<file path="config.mk">
export PLATFORM = ihp-sg13g2
export DESIGN_NAME = dmi_txn_handler
export DESIGN_NICKNAME = d
export VERILOG_FILES = /design/src/rtl/dmi_txn_handler.sv
export SDC_FILE = /design/constraint.sdc
export NUM_CORES = 1
export LEC_CHECK = 0
export BUFFER_PORTS_ARGS = -buffer_cell sg13g2_buf_2
export CAP_MARGIN = 30
export CORE_ASPECT_RATIO = 0.8
export CORE_MARGIN = 17
export CORE_UTILIZATION = 48
export CTS_BUF_LIST = sg13g2_buf_16
export DETAILED_ROUTE_END_ITERATION = 6
export PLACE_DENSITY = 0.83
export SYNTH_ARGS = -nofsm -noshare
export SYNTH_HDL_FRONTEND = slang
export SYNTH_SLANG_ARGS = --single-unit
</file>
<file path="constraint.sdc">
create_clock -name clk_i -period 1.2 [get_ports clk_i]
set_input_delay 0.06 -clock clk_i [delete_from_list [all_inputs] [get_ports clk_i]]
set_output_delay 0.06 -clock clk_i [all_outputs]
set_load 0.02 [all_outputs]
</file>
<file path="src/rtl/dmi_txn_handler.sv">
// DMI transaction engine: one request word in, one debug-module bus access, one response word out.
// Optional access timeout (BUSY response plus orphaned-completion tracking) enabled by DMI_TXN_TIMEOUT_EN.
module dmi_txn_handler #(
  parameter int ADDR_W         = 7,
  parameter int DATA_W         = 32,
  parameter int TIMEOUT_CYCLES = 255
) (
  input  logic                     clk_i,
  input  logic                     rst_ni,
  input  logic [ADDR_W+DATA_W+1:0] req_data_i,
  input  logic                     req_valid_i,
  output logic                     req_ready_o,
  output logic [DATA_W+1:0]        resp_data_o,
  output logic                     resp_valid_o,
  input  logic                     resp_ready_i,
  output logic                     dm_req_o,
  output logic                     dm_we_o,
  output logic [ADDR_W-1:0]        dm_addr_o,
  output logic [DATA_W-1:0]        dm_wdata_o,
  input  logic                     dm_gnt_i,
  input  logic                     dm_rvalid_i,
  input  logic [DATA_W-1:0]        dm_rdata_i,
  input  logic                     dm_err_i,
  output logic                     busy_o
);

  typedef enum logic [1:0] {IDLE, ISSUE, WAIT_RV, RESP} state_e;

  localparam logic [1:0] OP_NOP     = 2'd0;
  localparam logic [1:0] OP_READ    = 2'd1;
  localparam logic [1:0] OP_WRITE   = 2'd2;
  localparam logic [1:0] RSP_OK     = 2'd0;
  localparam logic [1:0] RSP_FAILED = 2'd2;
  localparam logic [1:0] RSP_BUSY   = 2'd3;

  generate
    if (TIMEOUT_CYCLES < 2) begin : g_bad_timeout
      $error("dmi_txn_handler: TIMEOUT_CYCLES must be >= 2");
    end
  endgenerate

  state_e              state_q, state_d;
  logic [1:0]          op_q;
  logic [DATA_W+1:0]   resp_q;
  logic                orphan;
  logic                timeout_hit;
  logic                accept;
  logic [1:0]          req_op;
  logic [DATA_W-1:0]   req_wdata;
  logic [ADDR_W-1:0]   req_addr;

  assign req_op    = req_data_i[1:0];
  assign req_wdata = req_data_i[DATA_W+1:2];
  assign req_addr  = req_data_i[ADDR_W+DATA_W+1:DATA_W+2];
  assign accept    = (state_q == IDLE) && req_valid_i && !orphan;

`ifdef DMI_TXN_TIMEOUT_EN
  localparam int CNT_RAW = $clog2(TIMEOUT_CYCLES + 1);
  localparam int CNT_W   = (CNT_RAW < 8) ? 8 : ((CNT_RAW > 32) ? 32 : CNT_RAW);

  logic [CNT_W-1:0] cnt_q;
  logic             orphan_q;

  assign orphan      = orphan_q;
  assign timeout_hit = ((state_q == ISSUE) || (state_q == WAIT_RV)) &&
                       (cnt_q == CNT_W'(TIMEOUT_CYCLES - 1));

  always_ff @(posedge clk_i or negedge rst_ni) begin
    if (!rst_ni) begin
      cnt_q <= '0;
    end else if ((state_q == IDLE) && (state_d == ISSUE)) begin
      cnt_q <= '0;
    end else if ((state_q == ISSUE) || (state_q == WAIT_RV)) begin
      cnt_q <= cnt_q + CNT_W'(1);
    end
  end

  // A grant seen on the expiry cycle also leaves a completion owed by the bus.
  always_ff @(posedge clk_i or negedge rst_ni) begin
    if (!rst_ni) begin
      orphan_q <= 1'b0;
    end else if (orphan_q && dm_rvalid_i) begin
      orphan_q <= 1'b0;
    end else if (timeout_hit && (((state_q == WAIT_RV) && !dm_rvalid_i) ||
                                 ((state_q == ISSUE) && dm_gnt_i))) begin
      orphan_q <= 1'b1;
    end
  end
`else
  assign orphan      = 1'b0;
  assign timeout_hit = 1'b0;
`endif

  always_ff @(posedge clk_i or negedge rst_ni) begin
    if (!rst_ni) begin
      state_q <= IDLE;
    end else begin
      state_q <= state_d;
    end
  end

  always_comb begin
    state_d = state_q;
    case (state_q)
      IDLE: begin
        if (accept) begin
          if ((req_op == OP_READ) || (req_op == OP_WRITE)) state_d = ISSUE;
          else                                             state_d = RESP;
        end
      end
      ISSUE: begin
        if (timeout_hit)   state_d = RESP;
        else if (dm_gnt_i) state_d = WAIT_RV;
      end
      WAIT_RV: begin
        if (dm_rvalid_i || timeout_hit) state_d = RESP;
      end
      RESP: begin
        if (resp_ready_i) state_d = IDLE;
      end
      default: state_d = IDLE;
    endcase
  end

  always_comb begin
    req_ready_o  = (state_q == IDLE) && !orphan;
    resp_valid_o = (state_q == RESP);
    busy_o       = (state_q != IDLE) || orphan;
  end

  always_ff @(posedge clk_i or negedge rst_ni) begin
    if (!rst_ni) begin
      dm_req_o   <= 1'b0;
      dm_we_o    <= 1'b0;
      dm_addr_o  <= '0;
      dm_wdata_o <= '0;
      op_q       <= OP_NOP;
    end else begin
      dm_req_o <= (state_d == ISSUE);
      if (accept) begin
        dm_addr_o  <= req_addr;
        dm_wdata_o <= req_wdata;
        dm_we_o    <= (req_op == OP_WRITE);
        op_q       <= req_op;
      end
    end
  end

  // Completion takes priority over a timeout expiring in the same cycle.
  always_ff @(posedge clk_i or negedge rst_ni) begin
    if (!rst_ni) begin
      resp_q <= '0;
    end else if (accept && (req_op == OP_NOP)) begin
      resp_q <= {{DATA_W{1'b0}}, RSP_OK};
    end else if (accept && (req_op != OP_READ) && (req_op != OP_WRITE)) begin
      resp_q <= {{DATA_W{1'b0}}, RSP_FAILED};
    end else if ((state_q == WAIT_RV) && dm_rvalid_i) begin
      resp_q <= {(op_q == OP_READ) ? dm_rdata_i : {DATA_W{1'b0}},
                 dm_err_i ? RSP_FAILED : RSP_OK};
    end else if (timeout_hit) begin
      resp_q <= {{DATA_W{1'b0}}, RSP_BUSY};
    end
  end

  assign resp_data_o = resp_q;

endmodule

</file>
==> results.cfg, run 1 <==
[critical_path]
endpoint_kind = flip-flop
setup.worst_path.class = flip-flop to flip-flop
cp.arrival_ps = 1160
cp_slowest_stage_delay_ps = 200
critical_path_required_ps = 1280
r2r_cells = 5
r2r_slack_ps = 120
cp_slowest_cell = buf_1
r2r-end = resp_data_o[17]
crit_top_cell = buf_1
cp-start-kind = flip-flop
path_cells = buf_1, and2_1, buf_1, nand3_1, a21oi_1
crit_fanout = 8
r2r_start = state_q[1]

[floorplanning]
tap_cells = 0
die-width_um = 159
dieArea_sq_mm = 0.0212
fp.dieH_um = 134
io_pins = 158
start_util_pct = 50.8
rows = 25
coreArea_sq_mm = 0.0117

[clocking]
clk_latency_ps = 210
clk_path_buf_depth = 2
path_clk_slew_ps = 20
cts_hold_buffers = 0
cts_setup_buffers = 0
cts_resized = 0
clock-sinks = 78
cts_buffers = 17
cts_max_level = 4
cts_tree = done
root_buffer = buf_16

[logic_synthesis]
syn-instance-count = 267
synthTopCellsByArea = dfrbpq_1, mux2_1, nand3_1, a21oi_1, nand2_1
yosys.area.top_type = dfrbpq_1
ys_seq_area_share_pct = 64.0
synthFlopType = dfrbpq_1
ys_ff_latch = 78
syn_avg_cell_area_sq_um = 22.4
syn_area_sq_mm = 0.00597
synth_largest_type_area_fraction_pct = 64.0
synth_nets = 347
synth_most_common_cell = dfrbpq_1
netlist_top_cells_count = dfrbpq_1, mux2_1, nand2_1
synth.distinct_cells = 25
synth_warnings = 1

[detailed_routing]
drc_errors = 0
wl_metal3_mm = 5.78
metal4_length_um = 198
viasPerCell = 5.62
firstDrtPassIters = 4
drt_iter0_markers = 118
wl_per_cell_um = 29.4
drt-total-wl_mm = 13.8
vias = 2641
wl_metal2_mm = 7.86
top_layer = Metal4
ant_nets = 0

[power_and_ir_drop]
vdd_drop_max_mv = 13.2
leakagePower_nw = 290
p_per_area_mw_per_mm2 = 1350
finalPower_mw = 11.1

[timing]
fmaxAchievable_mhz = 924
final_hold_viol_count = 0
tightestPinTransition_ps = 245
setup_viol = 0
whs_ps = 28.8
period_minus_slack_ps = 1080
fin_skew_ps = 6.75
drv_fanout = 1
rsz0062_at_grt = no
maxSlewHeadroom_pct = 90.2
tns_ps = 0
finalCritPeriodShare_pct = 90.2
drv_slew = 0

[outcome]
violations = fanout limit
status = complete, but fails checks

[place]
hpwlAfterDp_mm = 11.3
gp_congestion = 0.557
port-buffer-count = 156
placed_cells = 451

[grt]
grt_pass1_vias = 2907
antenna_found_initial = 0
grt_max_degree = 17
gr-total-overflow = 0
grt_pass1_wl_mm = 20.7
grt_usage_pct = 8.82

[finish]
n_antenna_cell = 0
final_cells = 470
nFillCells = 515
regArea_sq_mm = 0.00382
area_delta_synth_final_pct = 38.4
final_util_pct = 70.4
multi_input_comb_area_sq_mm = 0.00184
final_nets = 550
drive_gt1_share_pct = 39.1

[run]
drv_cap = 0

[min_path]
min_path_type = input port to asynchronous set/reset pin
worst max path at each step:
stage | from | to | slack (ps) | cells after the start
detailed placement | state_q[1] | resp_data_o[17] | 140 | 5
global route | state_q[1] | resp_data_o[17] | 30 | 5
finish | state_q[1] | resp_data_o[17] | 120 | 5
global placement | state_q[0] | dm_addr_o[6] | 190 | 4
CTS | state_q[1] | resp_data_o[17] | 130 | 5
floorplan | state_q[1] | resp_data_o[10] | 220 | 6
logic make-up (layout without fill, tap and decap cells):
logic type | count (synthesis) | in the layout | share of synthesized area (%)
simple gates | 82 | 82 | 11.5
flops | 78 | 78 | 64.0
compound gates | 41 | 41 | 6.47
mux | 41 | 41 | 12.5
buf+inv | 23 | 226 | 5.14
other cells | 1 | 1 | 0.122
xor+xnor | 1 | 1 | 0.243
area by class of cell:
type,instances,share of cell area (%)
Multi-Input combinational cell,165,22.2
Clock buffer,17,9.33
Inverter,2,0.132
Tie cell,1,0.0878
Clock inverter,2,0.132
Sequential cell,78,46.2
Timing Repair Buffer,205,21.9
flip-flops by register name, summed over array words and instances (netlist names):
name / count
op_q: 2
resp_data_o: 33
dm_addr_o: 7
dm_we_o: 1
state_q: 2
dm_wdata_o: 32
dm_req_o: 1
per-layer routing:
metal   GRT usage (%)  up-vias
Metal1              -     1394
Metal2           23.6     1206
Metal4              0        0
Metal3           13.1       41
Metal5              0        -
layout by cell type, fill, tap and decap left out, types with 4 or more instances in the layout:
cell / count
and2_1: 4
nand2_1: 34
o21ai_1: 6
inv_1: 4
dfrbpq_1: 78
buf_1: 44
a21oi_1: 32
buf_16: 17
nand3_1: 33
buf_2: 159
mux2_1: 40
critical path, delay by kind of cell (launching register included):
kind / cells / cell delay [ps]
AND/OR/NAND/NOR: 2 / 310
AO/OA/AOI/OAI: 1 / 110
flip-flops: 1 / 180
buffers and inverters: 2 / 350
power breakdown:
group	switching, mW	internal, mW
Clock	0.817	2.04
Combinational	1.60	1.33
Sequential	0.355	4.99
stage by stage:
step,instance area [sq um],setup slack (ps)
final,8270,117
after global routing,8270,25.3
after CTS,8270,128
after detailed placement,7480,136
after global placement,7480,192
after floorplan,5970,225
Note: power is estimated with default switching activity, not from simulation.
==> inputs of run 2 (changes only) <==
==> constraint.sdc (replaced) <==
create_clock -name clk_i -period 1.2 [get_ports clk_i]
set_input_delay 0.18 -clock clk_i [delete_from_list [all_inputs] [get_ports clk_i]]
set_output_delay 0.18 -clock clk_i [all_outputs]
set_load 0.02 [all_outputs]
==> run 2 against run 1 <==
Compared with the run above:
- the flow still finishes with violations (fanout limit)
- power is 0.23% higher
- count of clock-buffer cells in the layout stayed put
- worst hold slack better by 120 ps
- setup slack worse by 45 ps
- final cell count is 0.64% lower
- critical endpoint is now resp_data_o[3]
==> results.cfg, run 2 (synthesis results as in run 1) <==
[floorplanning]
fp.dieH_um = 134
tap_cells = 0
start_util_pct = 50.8
io_pins = 158
coreArea_sq_mm = 0.0117
die-width_um = 159
rows = 25
dieArea_sq_mm = 0.0212

[finish]
nFillCells = 516
final_util_pct = 70.6
largest_register_ffs = 33
area_delta_synth_final_pct = 38.8
n_antenna_cell = 0
final_cells = 467
finalInstanceArea_sq_mm = 0.00829
final_common_cell = buf_2
layout_common_cells = buf_2, dfrbpq_1, mux2_1
multi_input_comb_area_sq_mm = 0.00184
regArea_sq_mm = 0.00382
drive_gt1_share_pct = 40.7
final_nets = 547

[critical_path]
worst-path-stages = 6
r2r_start = state_q[0]
setup.worst_path.class = flip-flop to flip-flop
cp_slowest_stage_delay_ps = 200
cp.arrival_ps = 1210
crit_top_cell = buf_1
cp_slowest_cell = buf_1
endpoint_kind = flip-flop
critPathLaunch = state_q[0]
critical_path_required_ps = 1280
crit_family = simple AND/OR/NAND/NOR gates
path_buf_inv = 2
path_cells = buf_1, nor2b_1, and2_1, buf_1, nand3_1, a21oi_2
cp-start-kind = flip-flop
crit_fanout = 8
r2r_cells = 6

[outcome]
violations = fanout limit
status = complete, but fails checks

[clocking]
cts_tree = done
path_clk_slew_ps = 20
cts_resized = 0
clock-sinks = 78
root_buffer = buf_16
cts_max_level = 4
cts_setup_buffers = 0
cts_buffers = 17
clk_latency_ps = 210
cts_hold_buffers = 0
clk_path_buf_depth = 2

[place]
gp_congestion = 0.559
post-place-ws_ps = 65.2
placed_cell_area_sq_mm = 0.00751
placed_cells = 448
port-buffer-count = 156
hpwlAfterDp_mm = 10.9

[grt]
grt_pass1_wl_mm = 20.8
grt_usage_pct = 8.80
antenna_found_initial = 0
gr-total-overflow = 0
grt_max_degree = 17
grt_pass1_vias = 2869

[timing]
fin_skew_ps = 9.19
drv_slew = 0
setup_viol = 0
whs_ps = 148
finalCritPeriodShare_pct = 94.0
tightestPinTransition_ps = 243
period_minus_slack_ps = 1130
final_hold_viol_count = 0
drv_fanout = 1
maxSlewHeadroom_pct = 90.3
fmaxAchievable_mhz = 887
setup_slack_ps = 72.3
tns_ps = 0
rsz0062_at_grt = yes

[power_and_ir_drop]
leakagePower_nw = 288
pwr-share-seq_pct = 47.8
p_per_area_mw_per_mm2 = 1350
finalPower_mw = 11.2
internal-power_mw = 8.39
power_switching_mw = 2.78
vdd_drop_max_mv = 19.9
swShare_pct = 24.9
combPwrFrac_pct = 26.5
power_frac_clock_pct = 25.7

[detailed_routing]
wl_per_cell_um = 29.4
viasPerCell = 5.63
drt-total-wl_mm = 13.7
vias = 2631
ant_nets = 0
drc_errors = 0
drt_iter0_markers = 122
firstDrtPassIters = 4

[min_path]
hold_start = dm_rdata_i[0]
hold_depth = 3
min_path_type = input port to flip-flop

[run]
drv_cap = 0
## run 2: cell types whose count changed in the layout (fill, tap and decap cells not counted)
cell / change
buf_2: +3
buf_4: +1
buf_1: -9
buf_8: +2
## run 2: final timing paths
kind,end,slack [ps]
hold / removal,resp_data_o[2],150
setup reg to reg,resp_data_o[3],70
hold reg to reg,op_q[1],290
max in group asynchronous,resp_data_o[30],520
min in group asynchronous,dm_wdata_o[17],190
setup / recovery,resp_data_o[3],70
## run 2: area by class of cell
cell class / count / area share [%]
Clock buffer: 17 / 9.30
Clock inverter: 2 / 0.131
Inverter: 2 / 0.131
Multi-Input combinational cell: 165 / 22.1
Sequential cell: 78 / 46.1
Tie cell: 1 / 0.0875
Timing Repair Buffer: 202 / 22.1
## run 2: power groups by stage
stage | logic, mW | registers [mW] | clock network (mW)
final | 2.96 | 5.33 | 2.87
after global routing | 3.20 | 5.42 | 3.00
after CTS | 2.99 | 5.34 | 2.90
after detailed placement | 2.98 | 5.35 | 0
after global placement | 2.90 | 5.33 | 0
after floorplan | 1.21 | 5.86 | 0
## run 2: worst register-to-register path, delay by kind of cell, from the launching register on
family / cells / stage delay, ps
simple gates: 3 / 380
buf+inv: 2 / 340
flops: 1 / 190
compound gates: 1 / 90
## run 2: layer usage
metal   global-route usage (%)  share of wire, %  wire (um)
Metal2                    23.6                57       7800
Metal3                    12.9                42       5750
Metal4                   0.154               1.2        165
Metal5                       0                 0          0
==> inputs of run 3 (changes only) <==
--- a/config.mk
+++ b/config.mk
@@ -9,10 +9,10 @@
 export CAP_MARGIN = 30
 export CORE_ASPECT_RATIO = 0.8
 export CORE_MARGIN = 17
-export CORE_UTILIZATION = 48
+export CORE_UTILIZATION = 52
 export CTS_BUF_LIST = sg13g2_buf_16
 export DETAILED_ROUTE_END_ITERATION = 6
-export PLACE_DENSITY = 0.83
+export PLACE_DENSITY = 0.89
 export SYNTH_ARGS = -nofsm -noshare
 export SYNTH_HDL_FRONTEND = slang
 export SYNTH_SLANG_ARGS = --single-unit
==> constraint.sdc (replaced) <==
create_clock -name clk_i -period 1.3 [get_ports clk_i]
set_input_delay 0.195 -clock clk_i [delete_from_list [all_inputs] [get_ports clk_i]]
set_output_delay 0.195 -clock clk_i [all_outputs]
set_load 0.02 [all_outputs]
==> run 3 against run 2 <==
Compared with the run above:
- the flow still finishes with violations (fanout limit)
- clock power decreased by 8.4%
- final cell count fell by 0.21%
- power decreased by 7.7%
- worst hold slack gained 17 ps
- global-route usage increased by 0.17 points
- fmax shrank 2.6%
- setup slack improved by 70 ps
- design area is 0.39% lower
- routed wire length is 1.6% lower
- register-to-register slack improved by 70 ps
- critical path type unchanged
==> results.cfg, run 3 (synthesis results as in run 1) <==
[power_and_ir_drop]
vdd_drop_max_mv = 13.8
p_per_area_mw_per_mm2 = 1250
leakagePower_nw = 239

[grt]
grt_usage_pct = 8.97
grt_pass1_wl_mm = 20.3
grt_max_degree = 17
antenna_found_initial = 0
gr-total-overflow = 0
grt_pass1_vias = 2919

[floorplanning]
io_pins = 158
start_util_pct = 55.1
die-width_um = 154
dieArea_sq_mm = 0.0200
fp.dieH_um = 130
tap_cells = 0
rows = 24
coreArea_sq_mm = 0.0108

[critical_path]
setup.worst_path.class = flip-flop to flip-flop
cp_slowest_cell = buf_1
path_cells = buf_1, nor2b_1, and2_1, buf_1, nand3_1, a21oi_1
cp-start-kind = flip-flop
crit_family = simple AND/OR/NAND/NOR gates
cp.arrival_ps = 1230
path_buf_inv = 2
crit_fanout = 8
endpoint_kind = flip-flop
cp_slowest_stage_delay_ps = 210
crit_top_cell = buf_1
critical_path_required_ps = 1370

[timing]
fmaxAchievable_mhz = 864
final_hold_viol_count = 0
maxSlewHeadroom_pct = 85.3
setup_viol = 0
whs_ps = 165
tightestPinTransition_ps = 370
drv_slew = 0
period_minus_slack_ps = 1160
fin_skew_ps = 4.23
finalCritPeriodShare_pct = 89.1
tns_ps = 0
drv_fanout = 1
rsz0062_at_grt = no

[finish]
final_common_cell = buf_2
layout_common_cells = buf_2, dfrbpq_1, mux2_1
n_antenna_cell = 0
largest_register_ffs = 33
area_delta_synth_final_pct = 38.3
final_cells = 466
final_util_pct = 76.2
drive_gt1_share_pct = 40.6
final_nets = 546

[min_path]
min_path_type = input port to flip-flop

[detailed_routing]
vias = 2604
wl_per_cell_um = 29.0
viasPerCell = 5.59
drt_iter0_markers = 100
drc_errors = 0
drt-total-wl_mm = 13.5
firstDrtPassIters = 4
ant_nets = 0

[clocking]
cts_max_level = 4
clock-sinks = 78
root_buffer = buf_16
cts_setup_buffers = 0
cts_hold_buffers = 0
cts_resized = 0
clk_latency_ps = 210
path_clk_slew_ps = 20
cts_tree = done
clk_path_buf_depth = 2
cts_buffers = 17

[run]
drv_cap = 0

[place]
hpwlAfterDp_mm = 10.7
port-buffer-count = 156
placed_cells = 447
gp_congestion = 0.564

[outcome]
violations = fanout limit
status = complete, but fails checks
[run 3: cell types whose count changed in the layout (fill, tap and decap cells not counted)]
cell   change
buf_4      +1
buf_8      -2
[run 3: through the flow]
stage                     power [mW]  worst slack [ps]  instance area, sq um
after floorplan                 6.52               325                  5970
after global placement          7.59               260                  7480
after detailed placement        7.69               193                  7480
after CTS                       10.4               154                  8260
after global routing            10.7              63.3                  8260
final                           10.3               142                  8260
[run 3: layout make-up]
cell class	count	area (sq um)
timing repair buffer	201	1800
tie	1	7.26
clock buffer	17	771
sequential	78	3820
multi-input combinational	165	1840
clock inverter	2	10.9
inverter	2	10.9
fill	430	2590
[run 3: worst min-delay path: cells and delay by family]
| kind | cells | cell delay [ps] |
|---|---|---|
| buf+inv | 1 | 60 |
| simple gates | 1 | 30 |
| compound gates | 1 | 50 |
[run 3: final timing paths]
| check | startpoint | endpoint | slack, ps | depth (start not counted) |
|---|---|---|---|---|
| min in group asynchronous | rst_ni | dm_wdata_o[30] | 280 | 2 |
| max | state_q[0] | resp_data_o[21] | 140 | 6 |
| max in group asynchronous | rst_ni | resp_data_o[14] | 700 | 3 |
| min reg2reg | resp_data_o[25] | resp_data_o[25] | 290 | 2 |
| max reg2reg | state_q[0] | resp_data_o[21] | 140 | 6 |
| min | dm_rdata_i[25] | resp_data_o[27] | 160 | 3 |
[run 3: per-layer routing]
layer | global-route usage (%) | wire [um] | vias up
Metal1 | - | - | 1383
Metal2 | 21.1 | 7040 | 1195
Metal3 | 15.2 | 6290 | 26
Metal4 | 0.269 | 180 | 0
Metal5 | 0 | 0 | -
[run 3: where the power goes]
| part | internal [mW] | total [mW] | switching [mW] |
|---|---|---|---|
| combinational | 1.25 | 2.74 | 1.48 |
| sequential | 4.60 | 4.93 | 0.324 |
| clock | 1.89 | 2.63 | 0.746 |
